==> src/rtl/alu_pkg.sv <==
// Shared opcode constants and FSM state encoding for the bit-serial ALU sequencer.
package alu_pkg;

    localparam logic [2:0] OP_PLUS = 3'd0;
    localparam logic [2:0] OP_AND  = 3'd1;
    localparam logic [2:0] OP_OR   = 3'd2;
    localparam logic [2:0] OP_XOR  = 3'd3;
    localparam logic [2:0] OP_XNOR = 3'd4;

    typedef enum logic [1:0] {
        IDLE = 2'd0,
        RUN  = 2'd1,
        FIN  = 2'd2
    } alu_state_e;

    // Opcodes 5..7 have no slice function and terminate with ERR.
    function automatic logic op_is_legal(input logic [2:0] op);
        return (op <= OP_XNOR);
    endfunction

endpackage

==> src/rtl/serial_alu_seq.sv <==
// Bit-serial ALU sequencer: feeds an external 1-bit slice LSB first and
// assembles the WIDTH-bit result in a shift register.
//
//   state | meaning
//   IDLE  | waiting for START; slice inputs held at 0
//   RUN   | one operand bit per cycle through the external slice
//   FIN   | one-cycle DONE pulse, RESULT/COUT/ERR valid
module serial_alu_seq
    import alu_pkg::*;
#(
    parameter int WIDTH = 8
) (
    input  logic             CLK,
    input  logic             RST_N,
    input  logic             START,
    input  logic [2:0]       OP,
    input  logic [WIDTH-1:0] OPA,
    input  logic [WIDTH-1:0] OPB,
    output logic             BUSY,
    output logic             DONE,
    output logic [WIDTH-1:0] RESULT,
    output logic             COUT,
    output logic             ERR,
    output logic [2:0]       S_M,
    output logic             S_A,
    output logic             S_B,
    output logic             S_CI,
    input  logic             S_X,
    input  logic             S_CO
);

    // Counter is sized to hold WIDTH so it can never wrap inside an operation.
    localparam int              CW     = $clog2(WIDTH + 1);
    localparam logic [CW-1:0]   C_LAST = CW'(WIDTH - 1);

    alu_state_e       r_state;
    alu_state_e       w_state_nxt;
    logic [2:0]       r_op;
    logic [WIDTH-1:0] r_a;
    logic [WIDTH-1:0] r_b;
    logic [WIDTH-1:0] r_res;
    logic [CW-1:0]    r_cnt;
    logic             r_carry;
    logic             r_cout;
    logic             r_err;
    logic             w_is_plus;
    logic             w_last;

    assign w_is_plus = (r_op == OP_PLUS);
    assign w_last    = (r_cnt == C_LAST);

    // State register.
    always_ff @(posedge CLK or negedge RST_N) begin
        if (!RST_N) begin
            r_state <= IDLE;
        end else begin
            r_state <= w_state_nxt;
        end
    end

    // Next-state decode; START is only looked at in IDLE.
    always_comb begin
        w_state_nxt = r_state;
        case (r_state)
            IDLE: begin
                if (START) begin
                    w_state_nxt = op_is_legal(OP) ? RUN : FIN;
                end
            end
            RUN: begin
                if (w_last) begin
                    w_state_nxt = FIN;
                end
            end
            FIN:     w_state_nxt = IDLE;
            default: w_state_nxt = IDLE;
        endcase
    end

    // Datapath: latch on accepted START, shift one bit per RUN cycle.
    always_ff @(posedge CLK or negedge RST_N) begin
        if (!RST_N) begin
            r_op    <= '0;
            r_a     <= '0;
            r_b     <= '0;
            r_res   <= '0;
            r_cnt   <= '0;
            r_carry <= 1'b0;
            r_cout  <= 1'b0;
            r_err   <= 1'b0;
        end else begin
            case (r_state)
                IDLE: begin
                    if (START) begin
                        r_op    <= OP;
                        r_res   <= '0;
                        r_cnt   <= '0;
                        r_carry <= 1'b0;
                        r_cout  <= 1'b0;
                        if (op_is_legal(OP)) begin
                            r_a   <= OPA;
                            r_b   <= OPB;
                            r_err <= 1'b0;
                        end else begin
                            r_a   <= '0;
                            r_b   <= '0;
                            r_err <= 1'b1;
                        end
                    end
                end
                RUN: begin
                    r_res <= {S_X, r_res[WIDTH-1:1]};
                    r_a   <= r_a >> 1;
                    r_b   <= r_b >> 1;
                    r_cnt <= r_cnt + CW'(1);
                    if (w_is_plus) begin
                        r_carry <= S_CO;
                    end
                    if (w_last) begin
                        r_cout <= w_is_plus ? S_CO : 1'b0;
                    end
                end
                default: begin
                end
            endcase
        end
    end

    // Slice drive is forced to 0 outside RUN; carry-in only matters for plus.
    always_comb begin
        S_M  = 3'd0;
        S_A  = 1'b0;
        S_B  = 1'b0;
        S_CI = 1'b0;
        if (r_state == RUN) begin
            S_M  = r_op;
            S_A  = r_a[0];
            S_B  = r_b[0];
            S_CI = w_is_plus ? r_carry : 1'b0;
        end
    end

    assign BUSY   = (r_state == RUN);
    assign DONE   = (r_state == FIN);
    assign RESULT = r_res;
    assign COUT   = r_cout;
    assign ERR    = r_err;

endmodule

==> config.mk <==
export PLATFORM = ihp-sg13g2
export DESIGN_NAME = serial_alu_seq
export DESIGN_NICKNAME = d
export VERILOG_FILES = /design/src/rtl/alu_pkg.sv /design/src/rtl/serial_alu_seq.sv
export SDC_FILE = /design/constraint.sdc
export NUM_CORES = 1
export LEC_CHECK = 0
export BUFFER_PORTS_ARGS = -buffer_cell sg13g2_buf_1
export CORE_UTILIZATION = 49
export DETAILED_ROUTE_END_ITERATION = 10
export PLACE_DENSITY = 0.77
export SLEW_MARGIN = 10
export SYNTH_ARGS = -nofsm -noshare
export SYNTH_HDL_FRONTEND = slang
export SYNTH_SLANG_ARGS = --single-unit
==> constraint.sdc <==
create_clock -name CLK -period 0.87 [get_ports CLK]
set_input_delay 0.087 -clock CLK [delete_from_list [all_inputs] [get_ports CLK]]
set_output_delay 0.087 -clock CLK [all_outputs]
set_load 0.02 [all_outputs]
==> ihp-sg13g2_excerpts/config.mk <==
# Some lines of ihp-sg13g2/config.mk
# The design's config.mk overrides what is set with ?=.
export DONT_USE_CELLS += \
sg13g2_lgcp_1 \
sg13g2_sighold \
sg13g2_slgcp_1 \
sg13g2_dfrbp_2
export IO_PLACER_V ?= Metal2
export IO_PLACER_H ?= Metal3
export MIN_ROUTING_LAYER    ?= Metal2
export MAX_ROUTING_LAYER    ?= Metal5
==> ihp-sg13g2_excerpts/tech.lef <==
# Some lines of ihp-sg13g2/lef/sg13g2_tech.lef
LAYER Metal1
  TYPE ROUTING ;
  DIRECTION HORIZONTAL ;
  PITCH 0.42 ;
  WIDTH 0.16 ;
END Metal1
LAYER Metal2
  TYPE ROUTING ;
  DIRECTION VERTICAL ;
  PITCH 0.48 ;
  WIDTH 0.20 ;
END Metal2
LAYER Metal3
  TYPE ROUTING ;
  DIRECTION HORIZONTAL ;
  PITCH 0.42 ;
  WIDTH 0.20 ;
END Metal3
LAYER Metal4
  TYPE ROUTING ;
  DIRECTION VERTICAL ;
  PITCH 0.48 ;
  WIDTH 0.20 ;
END Metal4
LAYER Metal5
  TYPE ROUTING ;
  DIRECTION HORIZONTAL ;
  PITCH 0.42 ;
  WIDTH 0.20 ;
END Metal5
# Some lines of ihp-sg13g2/lef/sg13g2_stdcell.lef
SITE CoreSite
  CLASS CORE ;
  SIZE 0.48 BY 3.78 ;
END CoreSite
==> ihp-sg13g2_excerpts/setRC.tcl <==
# Some lines of ihp-sg13g2/setRC.tcl
# kohm/um and pF/um, for estimates until the routed wires are extracted.
set_layer_rc -layer Metal2 -resistance 2.53519E-03 -capacitance 1.69121E-04
set_layer_rc -layer Metal3 -resistance 1.54329E-03 -capacitance 1.82832E-04
set_layer_rc -layer Metal4 -resistance 6.31424E-04 -capacitance 1.66454E-04
set_layer_rc -layer Metal5 -resistance 6.84051E-04 -capacitance 8.57431E-05
set_wire_rc -signal -resistance 2.07259E-03 -capacitance 1.73072E-04
set_wire_rc -clock -resistance 2.48603E-03 -capacitance 1.44812E-04
==> ihp-sg13g2_excerpts/cells.lib <==
/* An excerpt, not the whole library; the values are those that the flow read. Cells: for some kinds
   of gate, the type with the most total area after synthesis of run 1. Some cells of the worst
   setup path after synthesis of run 1 are included. Some of that path's arcs have their delay
   table, with only the index points near the path's slews and loads. The other tables are samples,
   cut to their first index points. Other cells, attributes and tables are omitted. */
/* ihp-sg13g2/lib/sg13g2_stdcell_typ_1p20V_25C.lib */
library (sg13g2_stdcell_typ_1p20V_25C) {
  delay_model : table_lookup;
  capacitive_load_unit (1,pf);
  leakage_power_unit : "1pW";
  time_unit : "1ns";
  voltage_unit : "1V";
  nom_temperature : 25;
  nom_voltage : 1.2;
  operating_conditions (sg13g2_stdcell_typ_1p20V_25C) {
    process : 1;
    temperature : 25;
    voltage : 1.2;
  }
  lu_table_template (TIMING_DELAY_7x7ds1) {
    variable_1 : input_net_transition;
    variable_2 : total_output_net_capacitance;
  }
  power_lut_template (passive_POWER_7x1ds1) {
    variable_1 : input_transition_time;
  }
  cell (sg13g2_a21oi_1) {
    area : 9.072;
    cell_leakage_power : 114.477;
    pin (Y) {
      direction : "output";
      function : "!((A1*A2)+B1)";
      max_capacitance : 0.3;
    }
    pin (A1) {
      direction : "input";
      capacitance : 0.00301392;
      rise_capacitance : 0.00298592;
      fall_capacitance : 0.00304192;
    }
    pin (A2) {
      direction : "input";
      capacitance : 0.00304949;
      rise_capacitance : 0.00309582;
      fall_capacitance : 0.00300316;
    }
    pin (B1) {
      direction : "input";
      capacitance : 0.00287829;
      rise_capacitance : 0.0029488;
      fall_capacitance : 0.00280779;
    }
  }
  cell (sg13g2_and2_1) {
    area : 9.072;
    cell_leakage_power : 137.61;
    pin (X) {
      direction : "output";
      function : "(A*B)";
      max_capacitance : 0.3;
    }
    pin (A) {
      direction : "input";
      capacitance : 0.00254256;
      rise_capacitance : 0.00254437;
      fall_capacitance : 0.00254074;
    }
    pin (B) {
      direction : "input";
      capacitance : 0.00253612;
      rise_capacitance : 0.0025895;
      fall_capacitance : 0.00248274;
    }
  }
  cell (sg13g2_buf_4) {
    area : 14.5152;
    pin (X) {
      direction : "output";
      function : "A";
      max_capacitance : 1.2;
      timing () {
        related_pin : "A";
        timing_sense : positive_unate;
        timing_type : combinational;
        cell_fall (TIMING_DELAY_7x7ds1) {
          index_1 ("0.0186, 0.0966, 0.174");
          index_2 ("0.001, 0.0936");
          values ( \
            "0.0624446, 0.126646", \
            "0.0998451, 0.165055", \
            "0.124525, 0.191821" \
          );
        }
      }
    }
    pin (A) {
      direction : "input";
      capacitance : 0.00370215;
      rise_capacitance : 0.0038592;
      fall_capacitance : 0.00354511;
    }
  }
  cell (sg13g2_buf_8) {
    area : 23.5872;
    pin (X) {
      direction : "output";
      function : "A";
      max_capacitance : 2.4;
      timing () {
        related_pin : "A";
        timing_sense : positive_unate;
        timing_type : combinational;
        cell_fall (TIMING_DELAY_7x7ds1) {
          index_1 ("0.0186, 0.0966");
          index_2 ("0.001, 0.1872");
          values ( \
            "0.0630408, 0.128584", \
            "0.100198, 0.166951" \
          );
        }
      }
    }
    pin (A) {
      direction : "input";
      capacitance : 0.00856578;
      rise_capacitance : 0.00870885;
      fall_capacitance : 0.00842272;
    }
  }
  cell (sg13g2_dfrbpq_1) {
    area : 48.9888;
    cell_leakage_power : 510.516;
    pin (Q) {
      direction : "output";
      function : "IQ";
      max_capacitance : 0.3;
      timing () {
        related_pin : "CLK";
        timing_sense : non_unate;
        timing_type : rising_edge;
        cell_fall (TIMING_DELAY_7x7ds1) {
          index_1 ("0.0186, 0.0966");
          index_2 ("0.001, 0.0234");
          values ( \
            "0.154285, 0.209118", \
            "0.191894, 0.246853" \
          );
        }
      }
    }
    pin (CLK) {
      direction : "input";
      capacitance : 0.00276968;
      rise_capacitance : 0.00296935;
      fall_capacitance : 0.00253673;
      internal_power () {
        rise_power (passive_POWER_7x1ds1) {
          index_1 ("0.0186, 0.0966");
          values ( \
            "0.0110468, 0.0106605" \
          );
        }
      }
    }
    pin (D) {
      direction : "input";
      capacitance : 0.00141962;
      rise_capacitance : 0.00140953;
      fall_capacitance : 0.00142972;
    }
    pin (RESET_B) {
      direction : "input";
      capacitance : 0.00508666;
      rise_capacitance : 0.00509659;
      fall_capacitance : 0.00507838;
    }
    ff (IQ,IQN) {
      clear : "RESET_B'";
      clocked_on : "CLK";
      next_state : "D";
    }
  }
  cell (sg13g2_mux2_1) {
    area : 18.144;
    pin (X) {
      direction : "output";
      function : "(!S*A0)+(S*A1)";
      max_capacitance : 0.3;
      timing () {
        related_pin : "A0";
        timing_sense : positive_unate;
        timing_type : combinational;
        cell_rise (TIMING_DELAY_7x7ds1) {
          index_1 ("0.0186, 0.0966");
          index_2 ("0.001, 0.0234");
          values ( \
            "0.0777625, 0.147273", \
            "0.112718, 0.182556" \
          );
        }
      }
    }
    pin (A0) {
      direction : "input";
      capacitance : 0.00278055;
      rise_capacitance : 0.00282301;
      fall_capacitance : 0.00273808;
    }
    pin (A1) {
      direction : "input";
      capacitance : 0.00288461;
      rise_capacitance : 0.0029269;
      fall_capacitance : 0.00284232;
    }
    pin (S) {
      direction : "input";
      capacitance : 0.00505031;
      rise_capacitance : 0.00509659;
      fall_capacitance : 0.00500403;
    }
  }
  cell (sg13g2_nand2b_2) {
    area : 14.5152;
    pin (Y) {
      direction : "output";
      function : "!(!A_N*B)";
      max_capacitance : 0.6;
      timing () {
        related_pin : "A_N";
        timing_sense : positive_unate;
        timing_type : combinational;
        cell_fall (TIMING_DELAY_7x7ds1) {
          index_1 ("0.0186, 0.0966");
          index_2 ("0.001, 0.0468, 0.078");
          values ( \
            "0.0842136, 0.188233, 0.254974", \
            "0.122387, 0.226631, 0.293458" \
          );
        }
      }
    }
    pin (A_N) {
      direction : "input";
      capacitance : 0.00219968;
      rise_capacitance : 0.00223209;
      fall_capacitance : 0.00216728;
    }
    pin (B) {
      direction : "input";
      capacitance : 0.00561566;
      rise_capacitance : 0.00570838;
      fall_capacitance : 0.00552294;
    }
  }
  cell (sg13g2_nor4_2) {
    area : 21.7728;
    pin (Y) {
      direction : "output";
      function : "!(A+B+C+D)";
      max_capacitance : 0.6;
      timing () {
        related_pin : "C";
        timing_sense : negative_unate;
        timing_type : combinational;
        cell_rise (TIMING_DELAY_7x7ds1) {
          index_1 ("0.0186, 0.0966, 0.174");
          index_2 ("0.001, 0.0468, 0.078");
          values ( \
            "0.0914896, 0.366506, 0.550948", \
            "0.115165, 0.392629, 0.577629", \
            "0.13108, 0.416917, 0.602156" \
          );
        }
      }
    }
    pin (A) {
      direction : "input";
      capacitance : 0.00575888;
      rise_capacitance : 0.00569235;
      fall_capacitance : 0.0058254;
    }
    pin (B) {
      direction : "input";
      capacitance : 0.00571716;
      rise_capacitance : 0.00569981;
      fall_capacitance : 0.0057345;
    }
    pin (C) {
      direction : "input";
      capacitance : 0.00567206;
      rise_capacitance : 0.00570015;
      fall_capacitance : 0.00564397;
    }
    pin (D) {
      direction : "input";
      capacitance : 0.00553397;
      rise_capacitance : 0.00571868;
      fall_capacitance : 0.00534926;
    }
  }
}
# Yosys cells after proc, flatten, opt, wreduce, memory -nomap -nowiden
# Cells that the tools add are included.
[totals]
wordCells = 51
output_inout_bits = 18
input_bits = 24
mem_bits_ro = 0
ramBits = 0
n_memories = 0
latchBits = 0
register_bits = 36
[op_classes]
div_mod_pow = 0
reduce_logical = 8
n_mux = 26
n_shift = 0
eq_ne = 6
mul = 0
order_cmp = 1
add_sub_neg = 1
bitwise = 0
[ops]
columns = ["cell", "n"]
rows = [
  ["8-bit case mux with 2 select lines", 3],
  ["8-bit two-way mux", 5],
  ["1-bit two-way mux", 9],
  ["4-bit case mux with 2 select lines", 1],
  ["2-bit two-way mux", 3],
  ["2-bit AND reduction", 3],
  ["3-bit AND reduction", 2],
  ["4-bit by 1-bit adder with 4-bit output (second input constant)", 1],
  ["4-bit by 3-bit == test with 1-bit output (second input constant)", 1],
  ["4-bit two-way mux", 1],
  ["2-bit by 1-bit inequality test with 1-bit output (second input constant)", 2],
  ["1-bit case mux with 2 select lines", 2],
  ["2-bit case mux with 2 select lines", 1],
  ["3-bit <= comparator (second input constant)", 1],
  ["3-bit logical NOT", 1],
  ["3-bit two-way mux", 1],
  ["2-bit by 1-bit == test with 1-bit output (second input constant)", 1],
  ["2-bit == test (second input constant)", 1],
  ["2-bit logical NOT", 1],
  ["2-bit inequality test (second input constant)", 1],
  ["2-bit nonzero test", 1],
]

# Longest topological paths before layout
# Gate-level depths: netlist of run 1.
[depth]
ltp_word = 4
mapped_depth = 6
ltp_nobuf = 4

# Least setup slack after synthesis of run 1
# Ideal clock, no wire load.
[synth_timing]
path_kind = "register -> register"
start = "register r_state[1]"
end = "register r_cout (netlist: COUT)"
setup_ns = 0.118
n_path_buf = 2
stages_incl_launch_ff = 6
arrival_time_ns = 0.698
synth_period_minus_slack_ns = 0.817
setup_slack_ns = 0.053
required_time_ns = 0.752
cell_sequence = "dfrbpq_1 > buf_8 > nand2b_2 > buf_4 > nor4_2 > mux2_1"
[synth_between]
elab_chain_cells = 3
word_cells_on_any_way = 7
cone_classes = "eq/ne (3); mux (1); reduce/logical (3)"
[synth_lines]
columns = ["element", "line_no", "rtl"]
rows = [
  ["start: declaration", "serial_alu_seq.sv:36", "alu_state_e r_state;"],
  ["start signal: assignment", "serial_alu_seq.sv:57", "r_state <= w_state_nxt;"],
  ["2-bit by 1-bit == test with 1-bit output / 2-bit logical NOT (equally long branches)", "serial_alu_seq.sv:92", "case (r_state)"],
  ["2-bit by 1-bit inequality test with 1-bit output (no line) (tied with other cells)", "--", ""],
  ["3-bit AND reduction (no line)", "--", ""],
  ["end signal: assignment", "serial_alu_seq.sv:120", "r_cout <= w_is_plus ? S_CO : 1'b0;"],
  ["end: declaration", "serial_alu_seq.sv:44", "logic r_cout;"],
]
# Parallel ways exist; a longest one is shown, timed or not.
# A chain may end at the register's enable or synchronous reset.

# Worst setup path after layout of run 1
[layout_timing]
start = "register r_state[1]"
end = "output port S_M[1]"
[layout_between]
elab_chain_cells = 2
[layout_lines]
columns = ["element", "line_no", "rtl"]
rows = [
  ["2-bit by 1-bit == test with 1-bit output", "serial_alu_seq.sv:135", "if (r_state == RUN) begin"],
  ["3-bit two-way mux", "serial_alu_seq.sv:135", ""],
  ["end: declaration", "serial_alu_seq.sv:24", "output logic [2:0] S_M,"],
]
# Every way passes these cells.

# Use of the excerpt's cells after synthesis of run 1
[synth_cell_usage]
columns = ["cell_type", "n", "area_um2"]
rows = [
  ["dfrbpq_1", 36, 1763.6],
  ["a21oi_1", 34, 308.4],
  ["and2_1", 20, 181.4],
  ["mux2_1", 9, 163.3],
  ["buf_8", 2, 47.2],
  ["buf_4", 3, 43.5],
  ["nor4_2", 2, 43.5],
  ["nand2b_2", 1, 14.5],
  ["types not in the excerpt (16)", 96, 800.1],
  ["all cells", 203, 3365.7],
]

# Worst setup path after synthesis of run 1, arc by arc
# Ideal clock, no wire load.
[synth_path_start]
path_kind = "register -> register"
launch_clk_at_ns = 0.0000
[synth_path_arcs]
columns = ["cell_type", "arc", "edge_in_out", "input_slew_ns", "fanout", "load_pF", "cell_delay_ns", "t_out_ns"]
rows = [
  ["dfrbpq_1", "CLK->Q", "rise->fall", 0.0000, 1, 0.0084, 0.1635, 0.1635],
  ["buf_8", "A->X", "fall->fall", 0.0358, 8, 0.0239, 0.0793, 0.2428],
  ["nand2b_2", "A_N->Y", "fall->fall", 0.0251, 4, 0.0170, 0.1238, 0.3666],
  ["buf_4", "A->X", "fall->fall", 0.0672, 10, 0.0373, 0.1111, 0.4778],
  ["nor4_2", "C->Y", "fall->rise", 0.0440, 1, 0.0028, 0.1102, 0.5880],
  ["mux2_1", "A0->X", "rise->rise", 0.0887, 1, 0.0014, 0.1105, 0.6984],
]
[synth_path_end]
arrival_time_ns = 0.6984
required_time_ns = 0.7519
setup_slack_ns = 0.0535

==> results of run 1 <==
-- state kept, by name, indices dropped and copies added, names as in the netlist --
signal and cells:
r_state 2, r_carry 1, ERR 1, r_cnt 4, r_b 8, RESULT 8, r_a 8, COUT 1
r_op 3
-- cell families after synthesis --
kind of cell | Yosys count | share of synthesized area
AND/OR/NAND/NOR | 71 | 0.199
AO/OA/AOI/OAI | 54 | 0.146
multiplexers | 9 | 0.0485
flip-flops | 36 | 0.524
buffers and inverters | 33 | 0.0825
-- area by class of cell --
class	instances	area, um^2
Multi-Input combinational cell	134	1420
Timing Repair Buffer	91	1090
Clock buffer	9	131
Inverter	17	99.8
Fill cell	310	2030
Sequential cell	36	1770
Clock inverter	4	21.8
-- layer usage --
metal	vias up	wire [um]	GRT usage
Metal2	773	3900	0.193
Metal4	0	373	0
Metal5	-	0	0
Metal1	893	-	-
Metal3	60	2850	0.0987
-- critical path: cells and delay by family (launching register included) --
kind | cells | cell delay, ns
buffers and inverters | 4 | 0.31
flip-flops | 1 | 0.19
AND/OR/NAND/NOR | 2 | 0.23
-- per-stage QoR --
step	cell area, um^2	utilization	TNS (ns)	total power [mW]	cells
floorplan	3370	-	0	5.05	203
global placement	3860	0.589	0	5.77	259
detailed placement	3860	0.589	-0.102	5.85	259
CTS	4330	0.661	-1.89	7.17	285
global route	4530	0.691	-5.70	7.91	291
finish	4530	0.691	-3.67	7.51	291
-- what timing repair did --
item | CTS | global route
endpoints found under the hold margin | 0 | 0
pin swaps | 9 | 9
gates resized for setup | 38 | 22
endpoints found under the setup margin | 23 | 43
setup buffers | 16 | 7
-- cells in the final DEF, fill, tap and decap left out, types with 10 or more instances in the layout --
cell / n
dfrbpq_1: 34
o21ai_1: 19
buf_2: 10
inv_1: 19
buf_4: 12
nand3_1: 15
buf_1: 54
buf_8: 24
a21oi_1: 27
and2_1: 20
-- power groups by stage --
stage	combinational [mW]	sequential (mW)	clock, mW
after global placement	2.26	3.51	0
after floorplan	1.52	3.53	0
after CTS	2.88	3.49	0.803
after detailed placement	2.32	3.54	0
final	3.21	3.52	0.780
after global routing	3.47	3.57	0.876
-- worst paths after layout --
path / end / slack [ns] / depth (start not counted)
worst min register to register: r_a[3]$_DFFE_PN0P_ / 0.29 / 2
worst min-delay path: RESULT[7]$_DFFE_PN0P_ / 0.01 / 3
min in group asynchronous: r_b[6]$_DFFE_PN0P_ / 0.09 / 1
worst max register to register: RESULT[2]$_DFFE_PN0P_ / -0.12 / 9
max in group asynchronous: r_b[4]$_DFFE_PN0P_ / 0.48 / 2
worst max-delay path: S_M[1] / -0.18 / 6
==> results.toml, run 1 <==
[run]
maxCapViolCount = 0

[global_routing]
overflow = 0
track_usage = 0.0699
grt_first_pass_wirelength_mm = 10.6
grt_start_max_net_pins = 9
antenna_found_initial = 0
grt_pass1_vias = 1711

[setup_path]
cp_cell_sequence = "nand2b_2 -> buf_1 -> inv_2 -> buf_8 -> and2_1 -> buf_2"
required_ns = 0.78
max_stage_delay_ns = 0.19
slowest_stage = "dfrbpq_2"
cp_max_fo = 6
cp-end-kind = "output port"
critPathKind = "flop to output port"
crit_arrival_ns = 0.96
timing.rr.start = "r_state[1]$_DFFE_PN0P_"
crit_path_start = "r_state[1]$_DFFE_PN0P_"
critPathLaunchType = "flop"

[power]
power.leakage_nw = 163
comb_power_share = 0.427
internal-power_mw = 5.32
switching_share = 0.291
power_frac_seq = 0.469
p_per_area_nw_per_um2 = 1660
ir_worst_vdd_mv = 30.8
switching_power_mw = 2.19
p_clk_frac = 0.104

[synthesis]
syn-mean-instance-area_um2 = 16.6
synth_largest_area_cell = "dfrbpq_1"
synth.area.top_cells = "dfrbpq_1, a21oi_1, and2_1, o21ai_1, mux2_1"
yosysWarnings = 1
seq_area_frac_synth = 0.524
syn-cell-area_um2 = 3370
synthMostInstantiatedCell = "dfrbpq_1"
synth_ff_type = "dfrbpq_1"
yosys_register_bits = 36
yosys-top-cells-count = "dfrbpq_1, a21oi_1, and2_1, o21ai_1, inv_1"
synth_top_area_share = 0.524
synth_cells = 203
synth_nets = 227
synth.distinct_cells = 24

[placement]
numPortBuffers = 41
gp_congestion = 0.473
dpl.hpwl_mm = 4.96
pre_cts_ws_ns = -0.0248

[clock_tree]
root_buffer = "buf_4"
cts_hold_buf = 0
h-tree-depth = 3
numClockSinks = 36
cts.path.max_buffers = 2
tritoncts = "built"
numCtsBuffers = 9
clock_latency_ns = 0.22
clk_pin_slew_ns = 0.04

[route]
wl_mm = 7.12
drtIter0Drc = 116
first_pass_iters = 4
routed_via_density = 5.93
wl_per_cell_um = 24.5
num_vias = 1726
ant_nets = 0
drc = 0

[die]
die_x_um = 118
rows = 21
nWellTaps = 0
die_area_um2 = 13900
boundaryPins = 42
core-area_um2 = 6550
start_util = 0.514
die_h_um = 118

[worst_hold_path]
hold_class = "primary input to flop"
hold_path.startpoint = "S_X"

[final_layout]
final_nets = 313
n_antenna_cell = 0
post_route_cells_drive_above_1_share = 0.247
areaGrowthSynthToFinish_pct = 34.5

[timing]
setup_viol = 43
hold_slack_ns = 0.0128
layout_setup_ws_ns = -0.176
slew_headroom = 0.908
period_share = 1.20
period_minus_slack_ns = 1.05
tightest_slew_ns = 0.230
fin_skew_ns = 0.00524
finalHoldViolations = 0
final_max_slew_viol_count = 0
drv_fanout = 0
clock.fmax_mhz = 956
rsz0062_at_grt = "yes"

[status]
violations = "setup timing"
status = "finished, violations left"
Power figures use the tool's default switching activity.
==> run 2, diff against run 1 <==
- CELL_PAD_IN_SITES_DETAIL_PLACEMENT: default -> 1
- CELL_PAD_IN_SITES_GLOBAL_PLACEMENT: default -> 2
- CORE_UTILIZATION: 49 -> 32
- PLACE_DENSITY: 0.77 -> default
- PLACE_DENSITY_LB_ADDON: default -> 0.1
==> run 2 against run 1 <==
  * The flow still finishes with violations (setup timing)
  * Maximum frequency shrank 0.63%
  * Power rose by 2.5%
  * Sequential power is essentially flat
  * Combinational power rose by 6%
  * Highest routed layer is now Metal5
  * Critical path type unchanged
  * Final area rose by 2.0%
  * Critical endpoint is now S_CI
==> results.toml, run 2 (same netlist as run 1, synthesis figures left out) <==
[route]
wl_metal3_mm = 3.42
wl_metal4_um = 243
drtIter0Drc = 105
wl_mm = 8.09
routed_via_density = 5.78
drc = 0
wl_per_cell_um = 27.2
wl_metal2_mm = 4.41
first_pass_iters = 4
ant_nets = 0
num_vias = 1717

[global_routing]
antenna_found_initial = 0
track_usage = 0.0595
grt_start_max_net_pins = 9
grt_pass1_vias = 1893
overflow = 0
grt_first_pass_wirelength_mm = 12.4

[final_layout]
final_common_cell = "buf_1"
final_nets = 319
multi_input_area_um2 = 1400
n_fill_cell = 703
n_antenna_cell = 0
areaGrowthSynthToFinish_pct = 37.3
layout_common_cells = "buf_1, dfrbpq_1, a21oi_1"
post_route_cells_drive_above_1_share = 0.249
final_area_um2 = 4620
seq_area_um2 = 1760

[clock_tree]
numCtsBuffers = 9
clk_pin_slew_ns = 0.05
root_buffer = "buf_4"
clock_latency_ns = 0.23
h-tree-depth = 3
cts.path.max_buffers = 2
numClockSinks = 36
tritoncts = "built"

[worst_hold_path]
hold_class = "primary input to flop"

[die]
rows = 26
core-area_um2 = 10000
start_util = 0.335
nWellTaps = 0
die_h_um = 138
boundaryPins = 42
die_area_um2 = 18900
die_x_um = 138

[placement]
dpl.hpwl_mm = 5.82
place_area_um2 = 3910
numPortBuffers = 41
gp_congestion = 0.487

[power]
p_per_area_nw_per_um2 = 1670
power.leakage_nw = 344
ir_worst_vdd_mv = 7.21
power_mw = 7.70

[setup_path]
required_ns = 0.78
worstReg2RegEnd = "r_op[0]$_DFFE_PN0P_"
crit_path_start = "r_state[1]$_DFFE_PN0P_"
regToRegSetupSlack_ns = -0.11
r2r.worst_path.cells = 6
cp_max_fo = 4
crit_path_end = "S_CI"
critPathKind = "flop to output port"
cp-end-kind = "output port"
crit_arrival_ns = 0.97
critPathLaunchType = "flop"
timing.rr.start = "r_state[1]$_DFFE_PN0P_"

[timing]
setup_viol = 34
slew_headroom = 0.922
layout_setup_ws_ns = -0.183
finalHoldViolations = 0
final_max_slew_viol_count = 0
period_share = 1.21
tightest_slew_ns = 0.197
period_minus_slack_ns = 1.05
clock.fmax_mhz = 950
fin_skew_ns = 0.00773
rsz0062_at_grt = "yes"
drv_fanout = 0

[run]
maxCapViolCount = 0

[status]
violations = "setup timing"
status = "finished, violations left"
==> run 2: changes by cell type in the layout (fill, tap and decap cells not counted), sizes merged <==
cell / delta
buf: +5
dlygate4sd3: +1
==> run 2: where the power goes <==
group	total [mW]	internal [mW]	switching (mW)
clock network	0.804	0.393	0.411
registers	3.50	3.22	0.276
logic	3.39	1.82	1.57
total	7.70	5.44	2.26
==> run 2: timing repair <==
action / 4_1_cts / 5_1_grt
setup buffers: 8 / 14
pin swaps: 13 / 6
hold buffers: 0 / 1
endpoints found under the setup margin: 29 / 37
resized for setup: 28 / 37
endpoints found under the hold margin: 0 / 1
==> run 2: how the worst min path moves through the flow <==
stage	startpoint	slack [ns]	cells past startpoint	end
finish	OPA[3]	0.03	3	r_a[3]$_DFFE_PN0P_
global route	OPA[3]	0.005	3	r_a[3]$_DFFE_PN0P_
CTS	S_X	0.01	3	RESULT[7]$_DFFE_PN0P_
detailed placement	S_X	0.26	3	RESULT[7]$_DFFE_PN0P_
global placement	S_X	0.25	3	RESULT[7]$_DFFE_PN0P_
floorplan	RST_N	0.18	0	COUT$_DFFE_PN0P_
==> run 2: area by class of cell <==
class | instances | area share
inverter | 17 | 0.0240
timing repair buffer | 97 | 0.257
sequential | 36 | 0.382
clock inverter | 4 | 0.00471
multi-input combinational | 134 | 0.304
clock buffer | 9 | 0.0283
==> run 2: worst max-delay path, stage by stage (launching register included) <==
cell	delay, ns
dfrbpq_1	0.18
nand2b_2	0.17
nor4_2	0.14
and2_1	0.15
buf_8	0.09
==> run 2: stage by stage <==
stage / utilization / setup TNS, ns / hold WS (ns) / setup WS [ns] / cells
global route: 0.460 / -4.54 / 0.00510 / -0.264 / 297
finish: 0.460 / -2.47 / 0.0288 / -0.183 / 297
floorplan: - / 0 / 0.183 / 0.0535 / 203
CTS: 0.425 / -2.03 / 0.0121 / -0.173 / 284
global placement: 0.389 / -0.136 / 0.246 / -0.0223 / 263
detailed placement: 0.389 / -0.635 / 0.262 / -0.0921 / 263
==> run 2: metal layers <==
metal	vias up	part of all wire	track usage
Metal5	-	0.0025	0
Metal4	3	0.030	0
Metal3	27	0.42	0.0879
Metal2	783	0.54	0.159
Metal1	904	-	-
==> run 3, diff against run 2 <==
- GPL_TIMING_DRIVEN: default -> 0
==> run 3 against run 2 <==
  * The flow still finishes with violations (setup timing)
  * Final area grew 2.1%
  * Utilization rose by 0.98 points
  * Sequential cell count unchanged
  * Sequential power about the same
  * Maximum frequency shrank 2.2%
  * Critical path type unchanged
  * Critical endpoint is now S_M[2]
  * Highest routed layer is now Metal4
==> results.toml, run 3 (same netlist as run 1, synthesis figures left out) <==
[status]
status = "finished, violations left"
violations = "setup timing"

[worst_hold_path]
hold_path.startpoint = "OPB[1]"
hold_class = "primary input to flop"

[final_layout]
final_area_um2 = 4720
final_nets = 320
areaGrowthSynthToFinish_pct = 40.2
multi_input_area_um2 = 1390
post_route_cells_drive_above_1_share = 0.235
layout_common_cells = "buf_1, dfrbpq_1, a21oi_1"
n_antenna_cell = 0
seq_area_um2 = 1770
n_fill_cell = 701
final_common_cell = "buf_1"

[timing]
clock.fmax_mhz = 929
layout_setup_ws_ns = -0.206
period_minus_slack_ns = 1.08
setup_viol = 40
rsz0062_at_grt = "yes"
hold_slack_ns = 0.0255
finalHoldViolations = 0
tns_ns = -3.40
slew_headroom = 0.901
period_share = 1.24
tightest_slew_ns = 0.249
final_max_slew_viol_count = 0
drv_fanout = 0
fin_skew_ns = 0.00479

[setup_path]
required_ns = 0.78
crit_arrival_ns = 0.99
slowest_stage = "dfrbpq_2"
cp_common_cell = "buf_16"
cp_max_fo = 7
cp-end-kind = "output port"
crit_path_start = "r_state[1]$_DFFE_PN0P_"
critPathKind = "flop to output port"
cp_cell_sequence = "nand2b_2 -> buf_4 -> inv_4 -> buf_16 -> buf_16 -> and2_1 -> buf_8"
worst-path-buf-inv = 5
path_delay_family = "buffers and inverters"
max_stage_delay_ns = 0.19
timing.rr.start = "r_state[1]$_DFFE_PN0P_"
critPathLaunchType = "flop"

[global_routing]
antenna_found_initial = 0
grt_first_pass_wirelength_mm = 12.6
grt_start_max_net_pins = 9
overflow = 0
track_usage = 0.0602
grt_pass1_vias = 1957

[route]
drc = 0
routed_via_density = 5.68
wl_per_cell_um = 27.2
ant_nets = 0
drtIter0Drc = 89
num_vias = 1692
first_pass_iters = 4
wl_mm = 8.10

[die]
die_area_um2 = 18900
boundaryPins = 42
start_util = 0.335
die_x_um = 138
rows = 26
die_h_um = 138
core-area_um2 = 10000
nWellTaps = 0

[power]
ir_worst_vdd_mv = 19.9
power.leakage_nw = 341
power_mw = 8.11
p_per_area_nw_per_um2 = 1720

[clock_tree]
tritoncts = "built"
numCtsBuffers = 9
numClockSinks = 36
root_buffer = "buf_4"
cts.path.max_buffers = 2
clock_latency_ns = 0.23
h-tree-depth = 3
clk_pin_slew_ns = 0.04

[placement]
gp_congestion = 0.487
dpl.hpwl_mm = 5.76
pre_cts_ws_ns = -0.492
numPortBuffers = 40
place_area_um2 = 3790

[run]
maxCapViolCount = 0
[run 3: cell count changes in the layout (fill, tap and decap cells not counted), sizes merged]
cell	before	now
buf	105	106
[run 3: timing repair]
action / CTS / global route
endpoints found under the hold margin: 0 / 1
setup endpoints to repair: 44 / 44
setup buffers: 13 / 12
gates resized for setup: 62 / 23
hold buffers: 0 / 1
pin swaps: 24 / 8
[run 3: worst paths after layout]
check / endpoint / slack (ns) / cells past startpoint
max in group asynchronous: r_a[4]$_DFFE_PN0P_ / 0.36 / 3
min in group asynchronous: r_cnt[2]$_DFFE_PN0P_ / 0.36 / 3
hold reg to reg: r_b[1]$_DFFE_PN0P_ / 0.28 / 2
setup reg to reg: r_a[6]$_DFFE_PN0P_ / -0.14 / 8
setup / recovery: S_M[2] / -0.21 / 7
hold / removal: r_b[1]$_DFFE_PN0P_ / 0.03 / 3
[run 3: through the flow]
step	util	instances
CTS	0.445	287
global route	0.469	298
floorplan	-	203
global placement	0.364	243
detailed placement	0.378	262
finish	0.469	298
[run 3: area by class of cell]
class | count | share of cell area
clock buffers | 9 | 0.0277
multi-input cells | 134 | 0.294
flip-flops and latches | 36 | 0.375
plain buffers | 14 | 0.0512
inverters | 17 | 0.0208
repair buffers | 84 | 0.227
clock inverters | 4 | 0.00462
[run 3: power by group]
group / total [mW] / internal [mW] / switching (mW)
Clock: 0.800 / 0.393 / 0.407
Sequential: 3.49 / 3.23 / 0.265
Combinational: 3.82 / 2.21 / 1.61
[run 3: per-layer routing]
metal	part of all wire	routed length (um)	up-vias	GRT usage
Metal3	0.46	3740	5	0.0994
Metal1	-	-	906	-
Metal4	0.0014	11	0	0
Metal5	0	0	-	0
Metal2	0.54	4350	781	0.147
[run 3: tightest hold or removal path, stage by stage]
cell,delay (ns)
buf_1,0.05
nand3_1,0.04
a21oi_1,0.05
